$ cat config.mk
export PLATFORM = ihp-sg13g2
export DESIGN_NAME = vector_lsu
export DESIGN_NICKNAME = d
export VERILOG_FILES = /design/src/rtl/lsu_pkg.sv /design/src/rtl/vector_lsu.sv
export SDC_FILE = /design/constraint.sdc
export NUM_CORES = 1
export LEC_CHECK = 0
export BUFFER_PORTS_ARGS = -buffer_cell sg13g2_buf_2
export CORE_ASPECT_RATIO = 1.1
export CORE_MARGIN = 35
export CORE_UTILIZATION = 45
export DETAILED_ROUTE_END_ITERATION = 6
export GPL_ROUTABILITY_DRIVEN = 0
export PLACE_DENSITY = 0.79
export SLEW_MARGIN = 5
export SYNTH_ARGS = -nofsm -noshare
export SYNTH_HDL_FRONTEND = slang
export SYNTH_SLANG_ARGS = --single-unit
$ cat constraint.sdc
create_clock -name clk -period 20.8 [get_ports clk]
set_clock_uncertainty 0.1 [all_clocks]
set_input_delay 1.04 -clock clk [delete_from_list [all_inputs] [get_ports clk]]
set_output_delay 1.04 -clock clk [all_outputs]
set_load 0.05 [all_outputs]
$ cat src/rtl/lsu_pkg.sv
`default_nettype none
// +----------------------------------------------------------------------+
// | lsu_pkg : shared types and constants for the vector load/store unit  |
// | rev 1.0                                                              |
// +----------------------------------------------------------------------+
package lsu_pkg;

  localparam int LANES = 6;

  typedef logic [2:0] lane_t;
  typedef logic [1:0] state_t;

  localparam state_t ST_IDLE   = 2'd0;
  localparam state_t ST_ACCESS = 2'd1;
  localparam state_t ST_WAIT   = 2'd2;
  localparam state_t ST_RESP   = 2'd3;

endpackage
`default_nettype wire

$ cat src/rtl/vector_lsu.sv
`default_nettype none
// +----------------------------------------------------------------------+
// | vector_lsu : serialises scalar/6-lane requests into word RAM accesses|
// | rev 1.0                                                              |
// +----------------------------------------------------------------------+
module vector_lsu
  import lsu_pkg::*;
#(
  parameter int S    = 32,
  parameter int V    = 192,
  parameter int SIZE = 30000
) (
  input  logic         clk,
  input  logic         rst,
  input  logic         req_valid,
  output logic         req_ready,
  input  logic         req_we,
  input  logic         req_isVector,
  input  logic [S-1:0] req_addr,
  input  logic [V-1:0] req_wd,
  output logic         resp_valid,
  output logic         resp_err,
  output logic [V-1:0] resp_rd,
  output logic         stall,
  output logic         mem_we,
  output logic [S-1:0] mem_addr,
  output logic [S-1:0] mem_wd,
  input  logic [S-1:0] mem_rd
);

  state_t       state_q, state_d;
  lane_t        lane_q, lane_d;
  lane_t        cap_lane_q, cap_lane_d;
  logic         cap_q, cap_d;
  logic         we_q, we_d;
  logic         vec_q, vec_d;
  logic         err_q, err_d;
  logic [S-1:0] addr_q, addr_d;
  logic [V-1:0] wd_q, wd_d;
  logic [V-1:0] rd_q, rd_d;

  logic [S:0]   limit;
  logic         range_err;
  lane_t        last_lane;
  logic         in_access;

  // One extra bit keeps the comparison unsigned with no wrap at the top of the address space.
  assign limit     = (S+1)'(SIZE) - (req_isVector ? (S+1)'(LANES) : (S+1)'(1));
  assign range_err = {1'b0, req_addr} > limit;
  assign last_lane = vec_q ? lane_t'(LANES - 1) : lane_t'(0);
  assign in_access = (state_q == ST_ACCESS);

  always_comb begin
    state_d    = state_q;
    lane_d     = lane_q;
    we_d       = we_q;
    vec_d      = vec_q;
    err_d      = err_q;
    addr_d     = addr_q;
    wd_d       = wd_q;
    rd_d       = rd_q;
    cap_d      = in_access && !we_q;
    cap_lane_d = lane_q;
    // Read data trails the address by one cycle, so the slot index is the delayed lane.
    if (cap_q) begin
      rd_d[cap_lane_q*S +: S] = mem_rd;
    end
    case (state_q)
      ST_IDLE: begin
        if (req_valid) begin
          we_d   = req_we;
          vec_d  = req_isVector;
          addr_d = req_addr;
          wd_d   = req_wd;
          lane_d = '0;
          err_d  = range_err;
          if (range_err) begin
            rd_d    = '0;
            state_d = ST_RESP;
          end else begin
            if (!req_we) begin
              rd_d = '0;
            end
            state_d = ST_ACCESS;
          end
        end
      end
      ST_ACCESS: begin
        if (lane_q == last_lane) begin
          lane_d  = '0;
          state_d = we_q ? ST_RESP : ST_WAIT;
        end else begin
          lane_d = lane_q + lane_t'(1);
        end
      end
      ST_WAIT: state_d = ST_RESP;
      ST_RESP: state_d = ST_IDLE;
      default: state_d = ST_IDLE;
    endcase
  end

  always_ff @(posedge clk or posedge rst) begin
    if (rst) begin
      state_q    <= ST_IDLE;
      lane_q     <= '0;
      cap_lane_q <= '0;
      cap_q      <= 1'b0;
      we_q       <= 1'b0;
      vec_q      <= 1'b0;
      err_q      <= 1'b0;
      addr_q     <= '0;
      wd_q       <= '0;
      rd_q       <= '0;
    end else begin
      state_q    <= state_d;
      lane_q     <= lane_d;
      cap_lane_q <= cap_lane_d;
      cap_q      <= cap_d;
      we_q       <= we_d;
      vec_q      <= vec_d;
      err_q      <= err_d;
      addr_q     <= addr_d;
      wd_q       <= wd_d;
      rd_q       <= rd_d;
    end
  end

  assign req_ready  = (state_q == ST_IDLE);
  assign stall      = req_valid & ~req_ready;
  assign resp_valid = (state_q == ST_RESP);
  assign resp_err   = resp_valid & err_q;
  assign resp_rd    = rd_q;
  assign mem_we     = in_access & we_q;
  assign mem_addr   = in_access ? (addr_q + S'(lane_q)) : '0;
  assign mem_wd     = mem_we ? wd_q[lane_q*S +: S] : '0;

endmodule
`default_nettype wire
$ cat ihp-sg13g2_excerpts/config.mk
# From ihp-sg13g2/config.mk (excerpt)
# A value set with ?= is a default, which the design's own settings replace.
export DONT_USE_CELLS += \
sg13g2_lgcp_1 \
sg13g2_sighold \
sg13g2_slgcp_1 \
sg13g2_dfrbp_2
export MIN_ROUTING_LAYER    ?= Metal2
export MAX_ROUTING_LAYER    ?= Metal5
$ cat ihp-sg13g2_excerpts/tech.lef
# From ihp-sg13g2/lef/sg13g2_tech.lef (excerpt)
LAYER Metal2
  TYPE ROUTING ;
  DIRECTION VERTICAL ;
  PITCH 0.48 ;
  WIDTH 0.20 ;
END Metal2
LAYER Metal3
  TYPE ROUTING ;
  DIRECTION HORIZONTAL ;
  PITCH 0.42 ;
  WIDTH 0.20 ;
END Metal3
LAYER Metal4
  TYPE ROUTING ;
  DIRECTION VERTICAL ;
  PITCH 0.48 ;
  WIDTH 0.20 ;
END Metal4
LAYER Metal5
  TYPE ROUTING ;
  DIRECTION HORIZONTAL ;
  PITCH 0.42 ;
  WIDTH 0.20 ;
END Metal5
# From ihp-sg13g2/lef/sg13g2_stdcell.lef (excerpt)
SITE CoreSite
  CLASS CORE ;
  SIZE 0.48 BY 3.78 ;
END CoreSite
$ cat ihp-sg13g2_excerpts/setRC.tcl
# From ihp-sg13g2/setRC.tcl (excerpt)
# kohm/um and pF/um, for estimates until the routed wires are extracted.
set_layer_rc -layer Metal2 -resistance 2.53519E-03 -capacitance 1.69121E-04
set_layer_rc -layer Metal3 -resistance 1.54329E-03 -capacitance 1.82832E-04
set_layer_rc -layer Metal4 -resistance 6.31424E-04 -capacitance 1.66454E-04
set_layer_rc -layer Metal5 -resistance 6.84051E-04 -capacitance 8.57431E-05
set_wire_rc -signal -resistance 2.07259E-03 -capacitance 1.73072E-04
set_wire_rc -clock -resistance 2.48603E-03 -capacitance 1.44812E-04
$ cat ihp-sg13g2_excerpts/cells.lib
/* Excerpt of the cell library that the flow read, with its values unchanged. It holds, for a
   selection of cell families, the type with the most instances after synthesis (run 1). Some cells
   of the worst setup path after layout (run 1) are included. Delay tables are given for some arcs
   of that path, cut to the rows and columns near its slews and loads. Where several tables fit an
   arc's edges, the slowest sets its delay; tables that set no delay on this path are left out. The
   other tables are samples, cut to their first index points. Everything else is left out. */
/* ihp-sg13g2/lib/sg13g2_stdcell_typ_1p20V_25C.lib */
library (sg13g2_stdcell_typ_1p20V_25C) {
  delay_model : table_lookup;
  capacitive_load_unit (1,pf);
  leakage_power_unit : "1pW";
  time_unit : "1ns";
  voltage_unit : "1V";
  input_threshold_pct_fall : 50;
  input_threshold_pct_rise : 50;
  nom_temperature : 25;
  nom_voltage : 1.2;
  output_threshold_pct_fall : 50;
  output_threshold_pct_rise : 50;
  slew_lower_threshold_pct_fall : 20;
  slew_lower_threshold_pct_rise : 20;
  slew_upper_threshold_pct_fall : 80;
  slew_upper_threshold_pct_rise : 80;
  operating_conditions (sg13g2_stdcell_typ_1p20V_25C) {
    process : 1;
    temperature : 25;
    voltage : 1.2;
  }
  lu_table_template (TIMING_DELAY_7x7ds1) {
    variable_1 : input_net_transition;
    variable_2 : total_output_net_capacitance;
  }
  power_lut_template (passive_POWER_7x1ds1) {
    variable_1 : input_transition_time;
  }
  cell (sg13g2_a22oi_1) {
    area : 10.8486;
    pin (Y) {
      direction : "output";
      function : "!((A1*A2)+(B1*B2))";
      timing () {
        related_pin : "A2";
        timing_sense : negative_unate;
        timing_type : combinational;
        when : "(A1 * B1)";
        cell_rise (TIMING_DELAY_7x7ds1) {
          index_1 ("0.0186, 0.0966");
          index_2 ("0.001, 0.0234");
          values ( \
            "0.0613914, 0.19217", \
            "0.0914372, 0.225951" \
          );
        }
      }
    }
    pin (A1) {
      direction : "input";
      capacitance : 0.00310361;
    }
    pin (A2) {
      direction : "input";
      capacitance : 0.00309569;
    }
    pin (B1) {
      direction : "input";
      capacitance : 0.00303787;
    }
    pin (B2) {
      direction : "input";
      capacitance : 0.00301539;
    }
  }
  cell (sg13g2_buf_1) {
    area : 7.2576;
    pin (X) {
      direction : "output";
      function : "A";
      timing () {
        related_pin : "A";
        timing_sense : positive_unate;
        timing_type : combinational;
        cell_rise (TIMING_DELAY_7x7ds1) {
          index_1 ("0.0186, 0.0966, 0.174, 0.3294, 0.6408");
          index_2 ("0.0234, 0.039, 0.0648, 0.108, 0.18");
          values ( \
            "0.115315, 0.158891, 0.230819, 0.350969, 0.551218", \
            "0.149228, 0.192875, 0.26469, 0.385024, 0.585176", \
            "0.170779, 0.214343, 0.286279, 0.406452, 0.606907", \
            "0.202704, 0.246186, 0.317797, 0.437829, 0.63809", \
            "0.249008, 0.292117, 0.363637, 0.483223, 0.683356" \
          );
        }
      }
    }
    pin (A) {
      direction : "input";
      capacitance : 0.00226339;
    }
  }
  cell (sg13g2_buf_2) {
    area : 9.072;
    pin (X) {
      direction : "output";
      function : "A";
      timing () {
        related_pin : "A";
        timing_sense : positive_unate;
        timing_type : combinational;
        cell_fall (TIMING_DELAY_7x7ds1) {
          index_1 ("0.0186, 0.0966");
          index_2 ("0.0468, 0.078");
          values ( \
            "0.122568, 0.157706", \
            "0.160149, 0.195372" \
          );
        }
      }
    }
    pin (A) {
      direction : "input";
      capacitance : 0.00261926;
    }
  }
  cell (sg13g2_dfrbpq_1) {
    area : 48.9888;
    cell_leakage_power : 510.516;
    pin (Q) {
      direction : "output";
      function : "IQ";
      timing () {
        related_pin : "CLK";
        timing_sense : non_unate;
        timing_type : rising_edge;
        cell_rise (TIMING_DELAY_7x7ds1) {
          index_1 ("0.0186, 0.0966, 0.174");
          index_2 ("0.001, 0.0234");
          values ( \
            "0.156312, 0.221556", \
            "0.193883, 0.259702", \
            "0.219552, 0.28525" \
          );
        }
      }
    }
    pin (CLK) {
      direction : "input";
      capacitance : 0.00276968;
      internal_power () {
        rise_power (passive_POWER_7x1ds1) {
          index_1 ("0.0186, 0.0966, 0.174");
          values ( \
            "0.0110468, 0.0106605, 0.0106869" \
          );
        }
      }
    }
    pin (D) {
      direction : "input";
      capacitance : 0.00141962;
    }
    pin (RESET_B) {
      direction : "input";
      capacitance : 0.00508666;
    }
    ff (IQ,IQN) {
      clear : "RESET_B'";
      clocked_on : "CLK";
      next_state : "D";
    }
  }
  cell (sg13g2_mux2_1) {
    area : 18.144;
    cell_leakage_power : 246.339;
    pin (X) {
      direction : "output";
      function : "(!S*A0)+(S*A1)";
    }
    pin (A0) {
      direction : "input";
      capacitance : 0.00278055;
    }
    pin (A1) {
      direction : "input";
      capacitance : 0.00288461;
    }
    pin (S) {
      direction : "input";
      capacitance : 0.00505031;
    }
  }
  cell (sg13g2_mux4_1) {
    area : 38.1024;
    pin (X) {
      direction : "output";
      function : "(A0*(!S0*!S1))+(A1*(S0*!S1))+(A2*(!S0*S1))+(A3*(S0*S1))";
      timing () {
        related_pin : "S0";
        timing_sense : negative_unate;
        timing_type : combinational;
        when : "(A2 * !A3 * S1)";
        cell_fall (TIMING_DELAY_7x7ds1) {
          index_1 ("0.174, 0.3294");
          index_2 ("0.001, 0.0234");
          values ( \
            "0.259685, 0.3404", \
            "0.296848, 0.377372" \
          );
        }
      }
    }
    pin (A0) {
      direction : "input";
      capacitance : 0.0027824;
    }
    pin (A1) {
      direction : "input";
      capacitance : 0.00275974;
    }
    pin (A2) {
      direction : "input";
      capacitance : 0.00278105;
    }
    pin (A3) {
      direction : "input";
      capacitance : 0.00284281;
    }
    pin (S0) {
      direction : "input";
      capacitance : 0.00824878;
    }
    pin (S1) {
      direction : "input";
      capacitance : 0.00501805;
    }
  }
  cell (sg13g2_nand2_1) {
    area : 7.2576;
    cell_leakage_power : 81.2456;
    pin (Y) {
      direction : "output";
      function : "!(A*B)";
    }
    pin (A) {
      direction : "input";
      capacitance : 0.00288593;
    }
    pin (B) {
      direction : "input";
      capacitance : 0.00297812;
    }
  }
  cell (sg13g2_nor2_1) {
    area : 7.2576;
    pin (Y) {
      direction : "output";
      function : "!(A+B)";
      timing () {
        related_pin : "B";
        timing_sense : negative_unate;
        timing_type : combinational;
        cell_fall (TIMING_DELAY_7x7ds1) {
          index_1 ("0.0966, 0.174, 0.3294");
          index_2 ("0.001, 0.0234, 0.039");
          values ( \
            "0.0431965, 0.119781, 0.157191", \
            "0.0545436, 0.154157, 0.198188", \
            "0.0688692, 0.205559, 0.262306" \
          );
        }
      }
    }
    pin (A) {
      direction : "input";
      capacitance : 0.00304068;
    }
    pin (B) {
      direction : "input";
      capacitance : 0.00291906;
    }
  }
}
== Cells and area after synthesis (run 1), for the excerpt's cell types ==
{| class="wikitable"
|+ Cells by type
! cell type !! count !! total area (sq um)
|-
| dfrbpq_1 || 428 || 20967.2
|-
| nand2_1 || 398 || 2888.5
|-
| mux2_1 || 257 || 4663.0
|-
| buf_1 || 123 || 892.7
|-
| nor2_1 || 74 || 537.1
|-
| a22oi_1 || 36 || 390.5
|-
| mux4_1 || 32 || 1219.3
|-
| buf_2 || 26 || 235.9
|-
| types not in the excerpt (26) || 380 || 4118.7
|-
| all cells || 1754 || 35912.9
|}

== Cell delays on the worst setup path of the routed design (run 1) ==
Loads are pin plus wire capacitance. Wire resistance can move a delay away from a plain table lookup.

* Path kind: reg-to-output
* Launch clock arrival: 0.2863 ns

{| class="wikitable"
|+ Arc by arc
! cell type !! timing arc !! edges !! wire delay to the input (ns) !! input transition (ns) !! fanout !! output load (pF) !! cell delay (ns) !! output arrival (ns)
|-
| dfrbpq_1 || CLK -> Q || rise -> rise || 0.0000 || 0.0244 || 5 || 0.0218 || 0.2197 || 0.5060
|-
| buf_1 || A -> X || rise -> rise || 0.0001 || 0.0957 || 7 || 0.0361 || 0.1840 || 0.6901
|-
| buf_1 || A -> X || rise -> rise || 0.0006 || 0.1526 || 7 || 0.0576 || 0.2592 || 0.9500
|-
| buf_1 || A -> X || rise -> rise || 0.0014 || 0.2390 || 8 || 0.0828 || 0.3488 || 1.3001
|-
| buf_1 || A -> X || rise -> rise || 0.0009 || 0.3398 || 7 || 0.0678 || 0.3271 || 1.6281
|-
| buf_1 || A -> X || rise -> rise || 0.0013 || 0.2804 || 8 || 0.0595 || 0.2922 || 1.9217
|-
| buf_1 || A -> X || rise -> rise || 0.0005 || 0.2471 || 5 || 0.0580 || 0.2816 || 2.2038
|-
| buf_1 || A -> X || rise -> rise || 0.0009 || 0.2407 || 8 || 0.0798 || 0.3404 || 2.5450
|-
| mux4_1 || S0 -> X || rise -> fall || 0.0022 || 0.3284 || 1 || 0.0084 || 0.3234 || 2.8706
|-
| a22oi_1 || A2 -> Y || fall -> rise || 0.0001 || 0.0585 || 1 || 0.0082 || 0.1196 || 2.9904
|-
| nor2_1 || B -> Y || rise -> fall || 0.0001 || 0.1141 || 1 || 0.0054 || 0.0616 || 3.0521
|-
| buf_2 || A -> X || fall -> fall || 0.0001 || 0.0509 || 1 || 0.0566 || 0.1483 || 3.2004
|}

* Arrival time: 3.2018 ns
* Data required time: 19.6600 ns
* Slack: 16.4582 ns

==> results of run 1 <==
-- cell usage after synthesis, types with 2 or more instances --
library cell  instances
and2_1               12
mux2_1              257
buf_8                 2
buf_1               123
or2_1                 5
and3_2                2
nand2_1             398
a21o_1                2
buf_4                30
inv_1                 9
nand3_1              18
nand4_1              17
buf_2                26
and3_1                4
o21ai_1              13
nor4_1                4
nor2_1               74
a22oi_1              36
nand2b_1              7
nor2b_1               4
xnor2_1               5
mux4_1               32
a21oi_1             200
nor3_1                2
xor2_1               23
or3_1                 8
a221oi_1              2
buf_16                6
dfrbpq_1            428
-- logic make-up (layout without fill, tap and decap cells) --
group	Yosys count	in the layout	synth area share, %
AND/OR/NAND/NOR	558	558	12.0
XOR/XNOR	28	28	1.13
buffers and inverters	196	818	5.38
AO/OA/AOI/OAI	254	254	6.66
multiplexers	290	290	16.4
flip-flops	428	428	58.4
-- layer usage --
metal   up-vias  wire (um)  track usage, %
Metal1     7574          -               -
Metal2     7567      37700            18.5
Metal3      473      63200            22.9
Metal4       32       2480          0.0339
Metal5        -        556           0.100
-- state kept, by name, summed over array words and instances (netlist names) --
signal / flops
addr_q: 32
cap_lane_d: 3
cap_lane_q: 3
cap_q: 1
err_q: 1
resp_rd: 192
state_q: 2
vec_q: 1
wd_q: 192
we_q: 1
-- worst paths after layout --
| check | startpoint | endpoint | slack, ns | cells past startpoint |
|---|---|---|---|---|
| worst max-delay path | cap_lane_d[0]$_DFFE_PP0P_ | mem_wd[18] | 16.46 | 11 |
| worst min-delay path | cap_lane_d[1]$_DFFE_PP0P_ | cap_lane_q[1]$_DFF_PP0_ | 0.15 | 0 |
| worst max register to register | state_q[0]$_DFFE_PP0P_ | resp_rd[101]$_DFF_PP0_ | 18.15 | 10 |
| worst min register to register | cap_lane_d[1]$_DFFE_PP0P_ | cap_lane_q[1]$_DFF_PP0_ | 0.15 | 0 |
| max in group asynchronous | rst | resp_rd[126]$_DFF_PP0_ | 17.57 | 11 |
| min in group asynchronous | rst | wd_q[125]$_DFFE_PP0P_ | 0.95 | 2 |
-- power breakdown --
part / switching [mW] / total, mW / internal [mW]
combinational: 0.609 / 1.04 / 0.429
clock: 0.240 / 0.696 / 0.454
sequential: 0.157 / 1.75 / 1.60
total: 1.01 / 3.49 / 2.48
-- through the flow --
stage,instance area (sq um),total power [mW],worst slack [ns],hold WS (ns)
2_1_floorplan,35900,2.51,12.26,0.0911
3_3_place_gp,40400,2.75,17.00,0.151
3_5_place_dp,40400,2.78,16.83,0.153
4_1_cts,43300,3.47,16.48,0.155
5_1_grt,43300,3.59,16.31,0.167
6_report,43300,3.49,16.46,0.154
-- area by class of cell --
type	instances	share of cell area (%)
multi-input cells	1130	30.0
repair buffers	743	14.6
clock inverters	1	0.0251
flip-flops and latches	428	48.4
inverters	9	0.113
clock buffers	65	6.80
-- critical path: cells and delay by family, from the launching register on --
family                 cells  cell delay (ns)
multiplexers               1             0.32
flip-flops                 1             0.22
AND/OR/NAND/NOR            1             0.06
buffers and inverters      8             2.18
AO/OA/AOI/OAI              1             0.12
==> out/summary.txt, run 1 <==
Leakage - 2540 nW
Sequential share of the synthesized area - 58.4%
Final non-filler cell total - 2,376
Netlist Area Pre-Place - 35,900 sq um
Post-CTS setup buffers - 0
Pre-antenna DRT Iters - 5
Prevailing post-synth register cell - dfrbpq_1
IO Count - 522
GR Overflow Total - 0
Net count after synthesis - 2,015
Layout cell share with drive strength beyond 1 - 25.0%
Post-layout util - 55.3%
Clock buffer count from CTS - 63
Yosys top cell area share - 58.4%
Max Slew Vio Count - 0
Synthesis-to-layout area growth - 20.6%
Min-Delay Path Class - flop to flop
Core box area - 78,400 sq um
Clock sink total - 428
Most frequent CP cell - buf_1
Later-pin clock latency in the skew report - 0.29 ns
WL final - 104,000 um
Slew at the pin with the worst max-slew slack - 0.614 ns
Post_cts resized - 0
Worst slew margin - 75.5%
Setup tns final - 0 ns
Filler instances - 3,946
DR WL/cell - 43.7 um
Root Driver - buf_16
Final HPWL DP - 86,000 um
Most common cell after layout, fill and taps aside - buf_2
Port Buffers - 521
Residual DRC - 0
First-pass GRT wire length - 145,000 um
Crit-path max FO - 8
Multi-input gate area - 13,000 sq um
Hold Fails Final Rpt - 0
H-tree Lvls - 3
Area leader, netlist - dfrbpq_1
Kind of critical path - flop to output port
Synth area leaders - dfrbpq_1, mux2_1, nand2_1
WP data required - 19.66 ns
Tmin final - 4.34 ns
Critical-path top delay cell - buf_1
CTS tree - done
Clock-pin slew on the worst setup and hold paths - 0.03 ns
Std-Cell Rows - 77
Most frequent cells in the layout - buf_2, dfrbpq_1, nand2_1, mux2_1, buf_1
Syn avg cell area - 20.5 sq um
Distinct cells, synth - 34
# hold bufs at CTS - 0
Reg area - 21,000 sq um
Die area - 124,000 sq um
Element type at the critical path end - output port
Avg Vias per Cell - 6.59
Ant diodes - 0
Post-synthesis cell count - 1,754
RSZ-0062 raised after global routing - false
Initial antenna violation count - 0
Nets - 2,636
Total GRT Usage - 10.5%
Clock tree buffer depth - 3
Number of max-cap violations - 0
Crit path cell chain - buf_1, buf_1, buf_1, buf_1, buf_1, buf_1, buf_1, mux4_1, a22oi_1, nor2_1, buf_2
Maximum vdd drop - 3950 uV
Yosys warnings - 1
DR iter-0 viols - 863
Endpoints failing setup - 0
CP arrival - 3.20 ns
Achievable Freq - 0.230 GHz
Max-fanout violation count - 0
Max stage delay on crit path - 0.35 ns
Initial core utilization - 45.8%
Vias - 15,600
Post-Place Cells - 2,310
Pwr dens - 80.4 nW/um^2
Status - finished, final reports clean
Register bit total from synthesis - 428
Largest net degree at the start of global routing - 9
Tapcells - 0
CP Launch Type - flop
Fin crit share - 20.9%
Vias in the first global route - 16,500
Die Ht - 366 um
Die width - 339 um
Antenna viol nets, final - 0
Power figures use the tool's default switching activity.
==> run 2, diff against run 1 <==
Clock period 20.8 ns to 4.5 ns, I/O delays scaled along.
==> out/summary.txt, run 2 (synthesis results as in run 1) <==
Worst r2r src - state_q[0]$_DFFE_PP0P_
Most common cell after layout, fill and taps aside - buf_2
Setup tns final - 0 ns
Metal2 wire length - 44,300 um
Most frequent CP cell - buf_1
Port Buffers - 521
Antenna viol nets, final - 0
DR iter-0 viols - 1,046
Initial core utilization - 45.8%
Max stage delay on crit path - 0.36 ns
GR Overflow Total - 0
RSZ-0062 raised after global routing - false
Metal3 WL - 64,700 um
WP data required - 4.18 ns
Slew at the pin with the worst max-slew slack - 0.557 ns
Most frequent cells in the layout - buf_2, dfrbpq_1, nand2_1, mux2_1, buf_1
WHS - 0.0372 ns
WL final - 113,000 um
Crit-path max FO - 8
Kind of critical path - flop to output port
Critical path's top delay family - buffers and inverters
CP Launch Type - flop
Maximum vdd drop - 7340 uV
Root Driver - buf_16
H-tree Lvls - 3
Total GRT Usage - 11.4%
Vias in the first global route - 17,300
Hold Fails Final Rpt - 0
Leakage - 2480 nW
Critical-path top delay cell - buf_1
Initial antenna violation count - 0
# hold bufs at CTS - 111
Die Ht - 366 um
Later-pin clock latency in the skew report - 0.29 ns
Clock tree buffer depth - 3
Die width - 339 um
Clock sink total - 428
Std-Cell Rows - 77
CTS tree - done
Ant diodes - 0
Tapcells - 0
Residual DRC - 0
CP Buf/Inv Count - 6
Worst slew margin - 77.8%
WL Metal4 - 3560 um
First-pass GRT wire length - 157,000 um
Avg Vias per Cell - 6.74
Pre-antenna DRT Iters - 5
Pwr dens - 362 nW/um^2
Largest net degree at the start of global routing - 9
Max Slew Vio Count - 0
Fin crit share - 68.8%
Layout cell share with drive strength beyond 1 - 23.8%
Tmin final - 3.09 ns
Post-place setup slack - 1.68 ns
Clock-pin slew on the worst setup and hold paths - 0.03 ns
Element type at the critical path end - output port
Synthesis-to-layout area growth - 25.9%
Endpoints failing setup - 0
Max-fanout violation count - 0
Crit path cell chain - buf_1, buf_1, buf_1, buf_1, buf_1, mux4_1, a22oi_1, nor2_1, buf_2
Final HPWL DP - 86,100 um
Vias - 16,800
Nets - 2,754
Worst setup margin - 1.41 ns
Post-CTS setup buffers - 0
Crit path launch - cap_lane_d[0]$_DFFE_PP0P_
Number of max-cap violations - 0
Min-Delay Path Class - primary input to flop
Die area - 124,000 sq um
Hold Crit Start - req_wd[157]
Achievable Freq - 0.323 GHz
IO Count - 522
Status - finished, final reports clean
Clock buffer count from CTS - 63
DR WL/cell - 45.5 um
Filler instances - 3,696
Post_cts resized - 0
CP arrival - 2.77 ns
Core box area - 78,400 sq um
run 2: changes by cell type in the layout (fill, tap and decap cells not counted), sizes merged:
| cell | before | now |
|---|---|---|
| dlygate4sd3 | 0 | 114 |
| buf | 808 | 812 |
run 2: layout make-up:
type | instances | area (sq um) | share of cell area [%]
Inverter | 9 | 50.8 | 0.112
Clock buffer | 65 | 2950 | 6.52
Sequential cell | 428 | 21000 | 46.4
Clock inverter | 1 | 10.9 | 0.0241
Timing Repair Buffer | 861 | 8230 | 18.2
Multi-Input combinational cell | 1130 | 13000 | 28.8
run 2: worst paths after layout:
kind	to	slack, ns	cells after the start
setup / recovery	mem_wd[20]	1.41	9
hold reg to reg	cap_lane_q[2]$_DFF_PP0_	0.18	0
setup reg to reg	wd_q[17]$_DFFE_PP0P_	1.50	11
min in group asynchronous	addr_q[31]$_DFFE_PP0P_	0.15	2
max in group asynchronous	resp_rd[41]$_DFF_PP0_	2.92	7
hold / removal	wd_q[157]$_DFFE_PP0P_	0.04	2
run 2: layer usage:
metal	global-route usage, %	up-vias	part of all wire (%)
Metal1	-	7801	-
Metal2	21.9	8322	39
Metal3	23.2	626	57
Metal4	0.0814	50	3.1
Metal5	0.220	-	0.73
run 2: where the power goes:
group	switching [mW]	total (mW)	internal (mW)
registers	0.777	8.15	7.37
clock network	1.13	3.23	2.10
logic	2.96	5.00	2.04
run 2: through the flow:
| step | std cells | power [mW] | area [sq um] | utilization (%) |
|---|---|---|---|---|
| after floorplan | 1754 | 11.5 | 35900 | - |
| after CTS | 2491 | 16.1 | 45200 | 57.6 |
| after global routing | 2494 | 16.8 | 45200 | 57.7 |
| after detailed placement | 2314 | 12.8 | 40400 | 51.5 |
| after global placement | 2314 | 12.7 | 40400 | 51.5 |
| final | 2494 | 16.4 | 45200 | 57.7 |
==> run 3, diff against run 2 <==
Settings changed: PLACE_DENSITY 0.79 to 0.82.
Clock period 4.5 ns to 2.6 ns, I/O delays scaled along.
==> out/summary.txt, run 3 (synthesis results as in run 1) <==
Status - finished, final reports clean
Max layer used - Metal5
Psw - 8.87 mW
CP Buf/Inv Count - 4
IO Count - 522
Design Area, Final - 47,700 sq um
WP data required - 2.37 ns
Vias in the first global route - 18,600
Hold Fails Final Rpt - 0
Antenna viol nets, final - 0
Pwr dens - 606 nW/um^2
Clock tree buffer depth - 3
Port Buffers - 521
CTS tree - done
Worst slew margin - 78.4%
RSZ-0062 raised after global routing - false
WL Metal4 - 6580 um
Fin crit share - 94.5%
Tapcells - 0
Die area - 124,000 sq um
Later-pin clock latency in the skew report - 0.29 ns
Sequential group share of total power - 49.2%
Largest net degree at the start of global routing - 9
Nets - 2,913
Switching share of power - 30.7%
GR Overflow Total - 0
Post-CTS setup buffers - 0
Layout cell share with drive strength beyond 1 - 22.9%
Most frequent cells in the layout - buf_2, dfrbpq_1, nand2_1, dlygate4sd3_1, mux2_1
Crit path cell chain - buf_1, buf_1, buf_1, mux4_1, a22oi_1, nor2_1, buf_2
Metal3 WL - 68,300 um
Die width - 339 um
Clock power frac - 19.5%
Clock buffer count from CTS - 63
Critical-path top delay cell - buf_1
Critical path's top delay family - buffers and inverters
Element type at the critical path end - output port
Max-fanout violation count - 0
Clock-pin slew on the worst setup and hold paths - 0.03 ns
Initial core utilization - 45.8%
Kind of critical path - flop to output port
Avg Vias per Cell - 6.99
Ant diodes - 0
Endpoints failing setup - 0
DR WL/cell - 47.1 um
Most frequent CP cell - buf_1
Total GRT Usage - 12.6%
Initial antenna violation count - 0
Vias - 18,600
Root Driver - buf_16
Number of max-cap violations - 0
Maximum vdd drop - 19,100 uV
Achievable Freq - 0.407 GHz
Crit-path max FO - 8
Core box area - 78,400 sq um
WL final - 125,000 um
Pwr Total - 28.9 mW
Min-Delay Path Class - primary input to asynchronous set/reset pin
Slew at the pin with the worst max-slew slack - 0.543 ns
Pre-antenna DRT Iters - 5
Most common cell after layout, fill and taps aside - buf_2
Max Slew Vio Count - 0
Clock sink total - 428
CP arrival - 2.23 ns
Final HPWL DP - 87,400 um
Std-Cell Rows - 77
Setup tns final - 0 ns
H-tree Lvls - 3
Dpl cell area - 40,500 sq um
Die Ht - 366 um
First-pass GRT wire length - 173,000 um
CP Launch Type - flop
Leakage - 2420 nW
Logic pwr share - 31.3%
Max stage delay on crit path - 0.35 ns
DR iter-0 viols - 1,332
Metal2 wire length - 49,300 um
Residual DRC - 0
Pint - 20.1 mW
Synthesis-to-layout area growth - 32.9%
Tmin final - 2.46 ns
run 3: cell types whose count changed in the layout (fill, tap and decap cells not counted):
cell / before / now
dlygate4sd3_1: 114 / 259
nor2_1: 74 / 73
inv_4: 1 / 2
buf_8: 0 / 1
inv_2: 1 / 0
nor2_2: 0 / 1
buf_4: 0 / 1
buf_1: 226 / 227
buf_2: 521 / 532
run 3: final timing paths:
check	from	end	slack (ns)	cells past startpoint
hold / removal	rst	resp_rd[32]$_DFF_PP0_	0.13	3
max in group asynchronous	rst	wd_q[101]$_DFFE_PP0P_	1.41	6
setup reg to reg	state_q[0]$_DFFE_PP0P_	wd_q[15]$_DFFE_PP0P_	0.38	8
setup / recovery	cap_lane_d[0]$_DFFE_PP0P_	mem_wd[21]	0.14	7
min in group clk	cap_lane_d[2]$_DFFE_PP0P_	cap_lane_q[2]$_DFF_PP0_	0.18	0
hold reg to reg	cap_lane_d[2]$_DFFE_PP0P_	cap_lane_q[2]$_DFF_PP0_	0.18	0
run 3: worst min-delay path, cell delays in order:
cell,delay [ns]
buf_2,0.07
inv_4,0.07
buf_1,0.13
run 3: layer usage:
metal   up-vias  track usage [%]
Metal5        -            0.157
Metal4       62            0.516
Metal3     1089             24.4
Metal2     9277             25.3
Metal1     8127                -
run 3: cell type report:
| class | instances | area [sq um] |
|---|---|---|
| inverter | 9 | 54.4 |
| sequential | 428 | 21000 |
| fill | 3308 | 30600 |
| clock inverter | 1 | 10.9 |
| multi-input combinational | 1130 | 13000 |
| timing repair buffer | 1020 | 10700 |
| clock buffer | 65 | 2950 |
run 3: power groups by stage:
stage	combinational (mW)	clock, mW	sequential, mW
finish	9.06	5.65	14.2
global route	9.39	5.83	14.4
CTS	8.55	5.54	14.0
detailed placement	8.23	0	14.0
global placement	8.03	0	14.0
floorplan	4.78	0	15.0
run 3: what timing repair did:
item,in CTS,in global routing
hold endpoints to repair,417,0
hold buffers,259,0
endpoints found under the setup margin,0,2
gates resized for setup,0,2
run 3: metrics by stage:
stage	worst slack (ns)	utilization [%]	hold WS, ns	instances
2_1_floorplan	0.318	-	0.0911	1754
3_3_place_gp	0.490	51.7	0.169	2328
3_5_place_dp	0.451	51.7	0.168	2328
4_1_cts	0.186	60.9	0.0982	2653
5_1_grt	0.0195	60.9	0.111	2653
6_report	0.143	60.9	0.134	2653
